==> src/rtl/univ_shift_reg.sv <==
// univ_shift_reg: parametrised universal register with true/complement outputs,
// eight operations (hold, shift left/right, rotate left/right, load, clear,
// invert), serial in/out at both ends and a saturating shift counter.
//
// Parameters:
//   WIDTH      register width in bits (2..64)
//   RESET_VAL  value of Q on reset and after CLEAR
// Ports:
//   clk        rising-edge clock
//   rst_n      asynchronous active-low reset
//   en         operation enable; low holds all state
//   mode       operation select (3 bits)
//   D          parallel load data
//   sin_r      serial input entering bit 0 on shift left
//   sin_l      serial input entering bit WIDTH-1 on shift right
//   Q          registered contents
//   Qb         registered complement of Q (separate register)
//   sout_l     Q[WIDTH-1], combinational
//   sout_r     Q[0], combinational
//   shift_cnt  shifts/rotates since last load/clear, saturating at WIDTH
//   cnt_full   registered (shift_cnt == WIDTH)
//   par        registered ^Q; present only when UNIV_SHIFT_REG_PARITY_EN is defined
module univ_shift_reg #(
   parameter int unsigned          WIDTH     = 8,
   parameter logic [WIDTH-1:0]     RESET_VAL = '0
) (
   input  logic                           clk,
   input  logic                           rst_n,
   input  logic                           en,
   input  logic [2:0]                     mode,
   input  logic [WIDTH-1:0]               D,
   input  logic                           sin_r,
   input  logic                           sin_l,
   output logic [WIDTH-1:0]               Q,
   output logic [WIDTH-1:0]               Qb,
   output logic                           sout_l,
   output logic                           sout_r,
   output logic [$clog2(WIDTH+1)-1:0]     shift_cnt,
   output logic                           cnt_full
`ifdef UNIV_SHIFT_REG_PARITY_EN
   ,
   output logic                           par
`endif
);

   localparam int unsigned CW = $clog2(WIDTH + 1);

   localparam logic [2:0] MODE_HOLD  = 3'b000;
   localparam logic [2:0] MODE_SHL   = 3'b001;
   localparam logic [2:0] MODE_SHR   = 3'b010;
   localparam logic [2:0] MODE_ROL   = 3'b011;
   localparam logic [2:0] MODE_ROR   = 3'b100;
   localparam logic [2:0] MODE_LOAD  = 3'b101;
   localparam logic [2:0] MODE_CLEAR = 3'b110;
   localparam logic [2:0] MODE_INV   = 3'b111;

   logic [WIDTH-1:0] q_nxt;
   logic [CW-1:0]    cnt_nxt;
   logic [CW-1:0]    cnt_inc;

   // Serial outputs tap the register directly
   assign sout_l = Q[WIDTH-1];
   assign sout_r = Q[0];

   // Next-state decode for contents and counter
   always_comb begin
      q_nxt   = Q;
      cnt_nxt = shift_cnt;
      cnt_inc = (shift_cnt == CW'(WIDTH)) ? shift_cnt : shift_cnt + CW'(1);
      if (en) begin
         case (mode)
            MODE_HOLD: begin
               q_nxt   = Q;
               cnt_nxt = shift_cnt;
            end
            MODE_SHL: begin
               q_nxt   = {Q[WIDTH-2:0], sin_r};
               cnt_nxt = cnt_inc;
            end
            MODE_SHR: begin
               q_nxt   = {sin_l, Q[WIDTH-1:1]};
               cnt_nxt = cnt_inc;
            end
            MODE_ROL: begin
               q_nxt   = {Q[WIDTH-2:0], Q[WIDTH-1]};
               cnt_nxt = cnt_inc;
            end
            MODE_ROR: begin
               q_nxt   = {Q[0], Q[WIDTH-1:1]};
               cnt_nxt = cnt_inc;
            end
            MODE_LOAD: begin
               q_nxt   = D;
               cnt_nxt = '0;
            end
            MODE_CLEAR: begin
               q_nxt   = RESET_VAL;
               cnt_nxt = '0;
            end
            MODE_INV: begin
               q_nxt   = ~Q;
               cnt_nxt = shift_cnt;
            end
            default: begin
               q_nxt   = Q;
               cnt_nxt = shift_cnt;
            end
         endcase
      end
   end

   // State registers; Qb and cnt_full are loaded from next-state values
   always_ff @(posedge clk or negedge rst_n) begin
      if (!rst_n) begin
         Q         <= RESET_VAL;
         Qb        <= ~RESET_VAL;
         shift_cnt <= '0;
         cnt_full  <= 1'b0;
      end else begin
         Q         <= q_nxt;
         Qb        <= ~q_nxt;
         shift_cnt <= cnt_nxt;
         cnt_full  <= (cnt_nxt == CW'(WIDTH));
      end
   end

`ifdef UNIV_SHIFT_REG_PARITY_EN
   // Parity tracks Q in the same cycle
   always_ff @(posedge clk or negedge rst_n) begin
      if (!rst_n) begin
         par <= ^RESET_VAL;
      end else begin
         par <= ^q_nxt;
      end
   end
`endif

endmodule

==> config.mk <==
export PLATFORM = ihp-sg13g2
export DESIGN_NAME = univ_shift_reg
export DESIGN_NICKNAME = d
export VERILOG_FILES = /design/src/rtl/univ_shift_reg.sv
export SDC_FILE = /design/constraint.sdc
export NUM_CORES = 1
export LEC_CHECK = 0
export BUFFER_PORTS_ARGS = -buffer_cell sg13g2_buf_2
export CORE_MARGIN = 25
export CORE_UTILIZATION = 28
export DETAILED_ROUTE_END_ITERATION = 12
export PLACE_DENSITY = 0.46
export SYNTH_ARGS = -nofsm -noshare
export SYNTH_HDL_FRONTEND = slang
export SYNTH_SLANG_ARGS = --single-unit
==> constraint.sdc <==
create_clock -name clk -period 1.6 [get_ports clk]
set_input_delay 0.16 -clock clk [delete_from_list [all_inputs] [get_ports clk]]
set_output_delay 0.16 -clock clk [all_outputs]
set_load 0.01 [all_outputs]
# After elaboration in Yosys (flattened, before gate mapping)
# Cells that the tools add are included.
# totals
register_bits	21
inputBits	16
output_inout_bits	23
word_cells	25
# op_classes
n_addsub	1
n_eq_ne	9
mux	5
n_bitwise	2
n_reduce_logical	4
# op_table
cell	n
one-hot mux 8 bit (8 select lines)	1
NOT 8 bit	2
== test 3 bit, second input constant	4
one-hot mux 4 bit (3 select lines)	1
== test 4 bit, second input constant	2
two-way mux 4 bit	2
two-way mux 8 bit	1
== test 3 x 2 -> 1 bit, second input constant	2
adder 4 x 1 -> 4 bit, second input constant	1
OR reduction 2 bit	2
OR reduction 4 bit	1
== test 3 x 1 -> 1 bit, second input constant	1
logical NOT 3 bit	1

# Depth between registers and ports, before layout
# Gate-level depths: netlist (run 1).
# logic_depth
word_depth	5
ltp_mapped	7

# Worst setup path after synthesis (run 1)
# No wires, ideal clock.
# synth_path
path_kind	input to register
start	input mode[1]
end	register cnt_full
setup_ns	0.135
t_arrival_ns	0.730
t_required_ns	1.465
slack_ns	0.735
path_stages	6
cell_sequence	buf_8 or3_1 nand3_1 nor3_1 a21o_1 nor4_2
# synth_between
elab_chain_len	5
# synth_rtl
item	line_no	rtl
start: declaration	30	input logic [2:0] mode,
== test 3 bit, or another cell as far along	71	case (mode)
OR reduction 4 bit (no source line) or OR reduction 2 bit (tied branches)	n/a	
one-hot mux 4 bit (3 select lines) (*)	71	
two-way mux 4 bit (*)	70	if (en) begin
named net cnt_nxt[0]	58	logic [CW-1:0] cnt_nxt;
== test 4 bit (*)	123	cnt_full <= (cnt_nxt == CW'(WIDTH));
end signal: assignment	123	
end: declaration	39	output logic cnt_full
# Mark *: on every way through the listed nets, which the timed path passes. The rest lies on a longest branch.

# Final worst setup path (run 1)
# layout_path
start	register shift_cnt[0]
end	register cnt_full
# layout_between
elab_chain_len	5
# layout_rtl
item	line_no	rtl
start: declaration	38	output logic [$clog2(WIDTH+1)-1:0] shift_cnt,
start signal: assignment	122	shift_cnt <= cnt_nxt;
adder 4 x 1 -> 4 bit or == test 4 bit (tied branches)	69	cnt_inc = (shift_cnt == CW'(WIDTH)) ? shift_cnt : shift_cnt + CW'(1);
two-way mux 4 bit	69	
one-hot mux 4 bit (3 select lines)	71	
two-way mux 4 bit (*)	70	
== test 4 bit (*)	123	
# Mark *: on every way between the ends. The rest lies on a longest branch, timed or not.

==> results.txt, run 1 <==
Status = completed
DR vias = 1,022
Cell leakage power = 294 nW
Initial antenna violation count = 0
Synth top area share = 48.8%
Reg power frac = 62.4%
Post-route minimum period = 0.946 ns
Worst r2r src = shift_cnt[0]
Final setup vio count = 0
# Taps = 0
Total GRT Usage = 3.61%
Iteration-0 DRC Markers = 67
Worst reg2reg path depth = 6
CTS Buf Count = 5
Maximum VDD drop = 0.00310 V
Max Fanout on Critical Path = 5
Die Area = 18,700 sq um
FF/Latch Area = 1030 sq um
Fin. max-slew vios = 0
# fillers = 496
R2R Path End = cnt_full
Setup TNS = 0 ns
Crit path kind = reg -> reg
DIE WIDTH = 137 um
Worst-skew pair later-pin latency = 0.19 ns
Starting Density = 29.5%
HPWL Detailed = 3.88 mm
RSZ-0062 raised after global routing = no
Post-layout util = 35.7%
FP Rows = 22
Total grt overflow = 0
Pins over their fanout limit = 0
Synth cell types = 21
Pwr Density = 565 nW/um^2
Pin count of the biggest net entering global routing = 9
Clock-pin slew on the worst setup and hold paths = 0.05 ns
Relative slew slack = 89.7%
F_max = 1060 MHz
Internal power = 1.10 mW
CP endpoint kind = flop
Final ANT Viol Nets = 0
Worst EP required = 1.65 ns
# DRC = 0
R2r setup slk = 0.65 ns
Cts hold-fix bufs = 0
Yosys warnings = 1
Post-Syn Area = 2110 sq um
Gate power share = 21.1%
Antenna cells = 0
Register area share after synthesis = 48.8%
Synth Net Count = 148
CTS tree = done
Max-cap violations = 0
Clk pwr share = 16.5%
Hold Fails Final Rpt = 0
Multi-input gate area = 876 sq um
Placer Congestion = 0.492
Count of port buffers added during placement = 38
Vias in the first global route = 1,051
Cell taking the most area after synthesis = dfrbpq_1
Most common cell in the synthesized netlist = dfrbpq_1
Max H-tree Level = 2
Area contributors post-synth = dfrbpq_1, mux2_1, o21ai_1
Post-CTS Setup Bufs = 0
Switching pwr = 337 uW
CTS resizes = 0
Total routed wirelength = 4.81 mm
Syn avg cell area = 16.0 sq um
First-pass DRT Iterations = 4
CP startpoint kind = flop
Switching Share = 23.4%
Commonest register cell after synthesis = dfrbpq_1
Avg WL per Cell = 26.1 um
Clock Sinks = 21
Clock root cell = buf_4
Top cells by count, synth = dfrbpq_1, inv_1, o21ai_1
Max clock buf depth = 2
Post-Synthesis Cells = 132
Worst-Margin Slew = 0.259 ns
Crit path capture = cnt_full
First-pass GRT wire length = 7.39 mm
Vias per inst = 5.55
Die height = 137 um
Worst Setup SP = shift_cnt[0]
Worst Skew = 0.00719 ns
Register bit count reported by yosys = 21
I/O pin total = 39
Share of layout cells above drive strength 1 = 24.5%
Core area = 7150 sq um
Synthesis-to-finish area growth = 20.8%
Period utilization = 59.1%
WP data arrival = 1.00 ns
Nets = 199
Worst min path class = in -> async
## worst min-delay path by stage
stage	from	to	slack, ns
6_report	rst_n	Qb[3]	0.22
3_5_place_dp	Q[5]	Q[5]	0.34
2_1_floorplan	rst_n	Q[0]	0.26
4_1_cts	rst_n	Qb[3]	0.22
5_1_grt	rst_n	Qb[3]	0.22
3_3_place_gp	Q[0]	Q[0]	0.33
## logic make-up (layout without fill, tap and decap cells)
family,after synthesis,after routing,share of synthesized area (%)
AND/OR/NAND/NOR,39,39,16.5
AO/OA/AOI/OAI,34,34,15.8
buffers and inverters,28,80,9.72
flip-flops,21,21,48.8
multiplexers,8,8,7.83
XOR/XNOR,2,2,1.38
## registers in the layout (all words and copies together), names as in the netlist
signal,flops
Q,8
Qb,8
cnt_full,1
shift_cnt,4
## power by group through the flow
stage          Combinational, mW  Sequential (mW)  Clock [mW]
6_report                   0.304            0.898       0.238
5_1_grt                    0.346            0.911       0.272
4_1_cts                    0.315            0.901       0.247
3_5_place_dp               0.315            0.907           0
3_3_place_gp               0.310            0.908           0
2_1_floorplan              0.155            0.910           0
## area by class of cell
| type | count | area share, % |
|---|---|---|
| sequential | 21 | 40.4 |
| multi-input combinational | 83 | 34.4 |
| timing repair buffer | 52 | 17.5 |
| inverter | 20 | 4.27 |
| clock buffer | 5 | 2.85 |
| clock inverter | 3 | 0.641 |
## cells in the final DEF (no fill, tap or decap)
| cell | netlist | layout |
|---|---|---|
| a21o_1 | 3 | 3 |
| a21oi_1 | 9 | 9 |
| a22oi_1 | 8 | 8 |
| buf_1 | 4 | 14 |
| buf_2 | 0 | 38 |
| buf_4 | 3 | 5 |
| dfrbpq_1 | 21 | 21 |
| inv_1 | 20 | 23 |
| mux2_1 | 7 | 7 |
| mux4_1 | 1 | 1 |
| nand2_1 | 13 | 13 |
| nand3_1 | 5 | 5 |
| nand3b_1 | 4 | 4 |
| nor2_1 | 8 | 8 |
| nor2_2 | 1 | 1 |
| nor2b_1 | 3 | 3 |
| nor3_1 | 3 | 3 |
| nor4_2 | 1 | 1 |
| o21ai_1 | 14 | 14 |
| or3_1 | 1 | 1 |
| xnor2_1 | 2 | 2 |
## per-layer routing
layer | GRT usage [%] | wire, um
Metal2 | 9.48 | 2760
Metal3 | 5.39 | 2010
Metal4 | 0.0237 | 34
Metal5 | 0 | 0
## metrics by stage
step / worst slack (ns) / cells / hold slack, ns / cell area [sq um] / power, mW
3_3_place_gp: 0.471 / 176 / 0.334 / 2460 / 1.22
6_report: 0.654 / 184 / 0.216 / 2550 / 1.44
5_1_grt: 0.559 / 184 / 0.219 / 2550 / 1.53
2_1_floorplan: 0.735 / 132 / 0.257 / 2110 / 1.07
4_1_cts: 0.646 / 184 / 0.217 / 2550 / 1.46
3_5_place_dp: 0.450 / 176 / 0.339 / 2460 / 1.22
## worst max-delay path, stage by stage (launching register included)
cell and delay [ns]:
dfrbpq_1 0.24, buf_1 0.14, nand3_1 0.11, xnor2_1 0.11
nor2_1 0.06, nor2b_1 0.06, nor4_2 0.08
Note: power is estimated with default switching activity, not from simulation.
==> run 2, diff against run 1 <==
--- a/config.mk
+++ b/config.mk
@@ -9,7 +9,7 @@
 export CORE_MARGIN = 25
 export CORE_UTILIZATION = 28
 export DETAILED_ROUTE_END_ITERATION = 12
-export PLACE_DENSITY = 0.46
+export PLACE_DENSITY = 0.48
 export SYNTH_ARGS = -nofsm -noshare
 export SYNTH_HDL_FRONTEND = slang
 export SYNTH_SLANG_ARGS = --single-unit
==> constraint.sdc (replaced) <==
create_clock -name clk -period 0.8 [get_ports clk]
set_input_delay 0.08 -clock clk [delete_from_list [all_inputs] [get_ports clk]]
set_output_delay 0.08 -clock clk [all_outputs]
set_load 0.01 [all_outputs]
==> run 2 against run 1 <==
Net effect: the flow now finishes with violations (negative setup slack); die area did not move; flip-flop and latch count did not move; sequential share of layout area fell by 2.7 points; power rose by 110%; count of clock-buffer cells in the layout did not move; highest routed layer is now Metal5; largest power group unchanged; largest cell class unchanged.
==> results.txt, run 2 (synthesized netlist as in run 1, its figures left out) <==
F_max = 1150 MHz
Maximum VDD drop = 0.0109 V
CP endpoint kind = flop
Busiest grt layer = Metal2
Max-cap violations = 0
Die Area = 18,700 sq um
Regs by FF count = Q: 8 flops, Qb: 8 flops, shift_cnt: 4 flops
Vias per inst = 5.52
# DRC = 0
Pins over their fanout limit = 0
Final WS setup = -0.0705 ns
WP data arrival = 0.92 ns
Commonest non-fill, non-tap cells in the layout = buf_2, buf_1, inv_1
Worst Skew = 0.00431 ns
Fin. max-slew vios = 0
Post-route cell area = 2770 sq um
Final ANT Viol Nets = 0
Count of port buffers added during placement = 38
Worst Setup SP = shift_cnt[0]
Worst-skew pair later-pin latency = 0.19 ns
Initial antenna violation count = 0
Cell leakage power = 287 nW
Period utilization = 109%
Iteration-0 DRC Markers = 59
Clock-pin slew on the worst setup and hold paths = 0.04 ns
CP startpoint kind = flop
RSZ-0062 raised after global routing = yes
Clock root cell = buf_4
Failing checks = negative setup slack
Nets = 221
Total routed wirelength = 4.98 mm
Pin count of the biggest net entering global routing = 9
DIE WIDTH = 137 um
Most common cell after layout, fill and taps aside = buf_2
Max Fanout on Critical Path = 7
Dpl ws = -0.124 ns
First-pass DRT Iterations = 4
Metal4 Track Usage GR = 0%
Synthesis-to-finish area growth = 31.1%
Crit path kind = reg -> reg
First-pass GRT wire length = 7.73 mm
Worst min path class = in -> async
Hold Fails Final Rpt = 0
Cts hold-fix bufs = 0
Clock Sinks = 21
Max clock buf depth = 2
Max H-tree Level = 2
# Taps = 0
Worst-Margin Slew = 0.243 ns
Placer Congestion = 0.491
Worst EP required = 0.85 ns
Post-route minimum period = 0.871 ns
Avg WL per Cell = 24.2 um
Total GRT Usage = 3.67%
Antenna cells = 0
Status = complete, but fails checks
Die height = 137 um
HPWL Detailed = 4.02 mm
Placed Area = 2590 sq um
Worst r2r src = shift_cnt[0]
Pwr Density = 1100 nW/um^2
Final setup vio count = 1
Metal3 GRT Util = 5.88%
GR Util Metal2 = 9.15%
Relative slew slack = 90.3%
Vias in the first global route = 1,158
CTS tree = done
Starting Density = 29.5%
# fillers = 463
Total grt overflow = 0
DR vias = 1,138
CTS Buf Count = 5
FP Rows = 22
I/O pin total = 39
Share of layout cells above drive strength 1 = 32.0%
Core area = 7150 sq um
Setup TNS = -0.0705 ns
[run 2: cell count changes in the layout (fill, tap and decap cells not counted)]
cell      previous run  this run
buf_1               14        26
buf_2               38        47
buf_8                0         1
dfrbpq_1            21        14
dfrbpq_2             0         7
inv_1               23        22
inv_2                0         1
nand2_1             13        11
nand2_2              0         2
nor2b_1              3         2
nor2b_2              0         1
[run 2: per-stage QoR]
stage / total power [mW] / utilization, % / std cells / hold slack [ns]
floorplan: 2.14 / - / 132 / 0.177
global placement: 2.50 / 36.3 / 190 / 0.314
detailed placement: 2.51 / 36.3 / 190 / 0.312
CTS: 3.01 / 37.9 / 200 / 0.126
global route: 3.21 / 38.7 / 206 / 0.118
finish: 3.03 / 38.7 / 206 / 0.124
[run 2: routing by layer]
| layer | vias up | wire length, um |
|---|---|---|
| Metal1 | 608 | - |
| Metal2 | 503 | 2720 |
| Metal3 | 25 | 2180 |
| Metal5 | - | 13 |
| Metal4 | 2 | 65 |
[run 2: worst max-delay path, stage by stage (launching register included)]
cell	delay (ns)
dfrbpq_2	0.23
o21ai_1	0.07
a21o_1	0.11
a22oi_1	0.10
nand2_2	0.08
nor4_2	0.13
[run 2: worst paths after layout]
check,endpoint,slack [ns],cells past startpoint
worst max register to register,cnt_full,-0.07,5
max in group asynchronous,Qb[0],0.47,2
worst min register to register,Qb[6],0.33,2
worst max-delay path,cnt_full,-0.07,5
min in group clk,Qb[7],0.20,5
worst min-delay path,Q[3],0.12,1
[run 2: repair_timing]
action,in CTS,in global routing
gates resized for setup,2,9
setup endpoints to repair,1,12
pin swaps,4,1
gates cloned,0,0
setup buffers,2,7
hold endpoints to repair,0,0
[run 2: report_power, final]
part           switching [mW]  internal, mW
Sequential              0.109          1.70
Clock                   0.231         0.241
Combinational           0.382         0.373
Total                   0.722          2.31
[run 2: cell type report]
class | instances | area (sq um) | area share (%)
inverters | 20 | 111 | 4.00
clock inverters | 3 | 16.3 | 0.590
flip-flops and latches | 21 | 1040 | 37.6
repair buffers | 74 | 639 | 23.1
clock buffers | 5 | 72.6 | 2.62
multi-input cells | 83 | 887 | 32.1
==> run 3, diff against run 2 <==
--- a/config.mk
+++ b/config.mk
@@ -9,7 +9,9 @@
 export CORE_MARGIN = 25
 export CORE_UTILIZATION = 28
 export DETAILED_ROUTE_END_ITERATION = 12
-export PLACE_DENSITY = 0.48
+export HOLD_SLACK_MARGIN = 0.15
+export PLACE_DENSITY = 0.46
+export SLEW_MARGIN = 5
 export SYNTH_ARGS = -nofsm -noshare
 export SYNTH_HDL_FRONTEND = slang
 export SYNTH_SLANG_ARGS = --single-unit
==> constraint.sdc (replaced) <==
create_clock -name clk -period 1 [get_ports clk]
set_input_delay 0.1 -clock clk [delete_from_list [all_inputs] [get_ports clk]]
set_output_delay 0.1 -clock clk [all_outputs]
set_load 0.01 [all_outputs]
==> run 3 against run 2 <==
Net effect: largest power group unchanged; final cell count is 9.7% lower; the flow now finishes without violations; non-clock buffer count is 20 lower; critical path depth is 1 higher.
==> results.txt, run 3 (synthesized netlist as in run 1, its figures left out) <==
Worst-Margin Slew = 0.189 ns
F_max = 1090 MHz
Setup TNS = 0 ns
CP cell instances = buf_1 > nand3_1 > xnor2_1 > nor2_1 > nor2b_1 > nor4_2
Max-cap violations = 0
RSZ-0062 raised after global routing = no
Antenna cells = 0
Starting Density = 29.5%
Vias in the first global route = 1,118
Maximum VDD drop = 0.00573 V
HPWL Detailed = 3.78 mm
CP endpoint kind = flop
Clock root cell = buf_4
CTS resizes = 0
Worst-skew pair later-pin latency = 0.19 ns
Post-route minimum period = 0.919 ns
First-pass GRT wire length = 7.45 mm
Slowest CP cell = dfrbpq_1
Pwr Density = 891 nW/um^2
Avg WL per Cell = 25.3 um
Worst min path class = in -> reg
Cell leakage power = 295 nW
CP startpoint kind = flop
Clock-pin slew on the worst setup and hold paths = 0.04 ns
Regs by FF count = Q: 8 flops, Qb: 8 flops, shift_cnt: 4 flops
Placed cell count = 177
Share of layout cells above drive strength 1 = 26.3%
Total GRT Usage = 3.55%
Placer Congestion = 0.492
Die Area = 18,700 sq um
Final ANT Viol Nets = 0
Die height = 137 um
Synthesis-to-finish area growth = 23.0%
Hold_sp = sin_l
# Taps = 0
Max Fanout on Critical Path = 7
Crit path kind = reg -> reg
Most common cell after layout, fill and taps aside = buf_2
Status = completed
Hold Fails Final Rpt = 0
FP Rows = 22
Post-layout util = 36.3%
Worst Skew = 0.00485 ns
Max H-tree Level = 2
Cts hold-fix bufs = 1
Count of port buffers added during placement = 38
I/O pin total = 39
Commonest non-fill, non-tap cells in the layout = buf_2, inv_1, dfrbpq_1
Pins over their fanout limit = 0
# DRC = 0
CTS tree = done
# fillers = 469
DIE WIDTH = 137 um
Final setup vio count = 0
Total routed wirelength = 4.70 mm
Worst Setup SP = shift_cnt[0]
Final Instance Count excl. Fillers = 186
First-pass DRT Iterations = 4
Total grt overflow = 0
Iteration-0 DRC Markers = 61
Max clock buf depth = 2
Clock Sinks = 21
Pin count of the biggest net entering global routing = 9
Fin. max-slew vios = 0
Core area = 7150 sq um
Vias per inst = 5.47
DR vias = 1,017
Relative slew slack = 92.4%
Initial antenna violation count = 0
Post-CTS Setup Bufs = 0
CTS Buf Count = 5
Worst EP required = 1.06 ns
Worst r2r src = shift_cnt[0]
Max incr delay on CP = 0.26 ns
Period utilization = 91.9%
WP data arrival = 0.98 ns
Nets = 201
==> run 3: changes by cell type in the layout (fill, tap and decap cells not counted), sizes merged <==
cell,delta
buf,-21
dlygate4sd3,+1
==> run 3: path summary, 6_finish.rpt <==
path / endpoint / slack [ns] / cells past startpoint
max: cnt_full / 0.08 / 6
min in group asynchronous: Qb[2] / 0.49 / 2
max reg2reg: cnt_full / 0.08 / 6
min: Qb[7] / 0.22 / 5
max in group asynchronous: Qb[7] / 0.29 / 3
min reg2reg: Qb[4] / 0.35 / 2
==> run 3: final cells by class <==
cell class              count  area (sq um)  share of cell area [%]
inverters                  20           109                    4.20
clock inverters             3          16.3                   0.629
clock buffers               5          72.6                    2.80
flip-flops and latches     21          1030                    39.7
multi-input cells          83           876                    33.8
repair buffers             54           492                    19.0
==> run 3: worst max-delay path: cells and delay by family (launching register included) <==
family / cells / cell delay, ns
flops: 1 / 0.26
xor+xnor: 1 / 0.11
simple gates: 4 / 0.30
buf+inv: 1 / 0.13
==> run 3: power breakdown <==
| part | total, mW | internal (mW) | switching (mW) |
|---|---|---|---|
| clock | 0.381 | 0.193 | 0.188 |
| sequential | 1.44 | 1.34 | 0.103 |
| combinational | 0.487 | 0.238 | 0.249 |
==> run 3: stage by stage <==
step	hold WS (ns)	area, sq um	setup slack (ns)	power [mW]
finish	0.222	2590	0.0814	2.31
global placement	0.333	2490	0.0681	1.95
detailed placement	0.335	2490	0.0578	1.96
CTS	0.225	2590	0.0876	2.34
global route	0.238	2590	0.00371	2.45
floorplan	0.197	2110	0.152	1.70
==> run 3: per-layer routing <==
layer	GRT usage, %	wire (um)
Metal2	9.34	2670
Metal3	5.33	1950
Metal4	0	80
Metal5	0	0
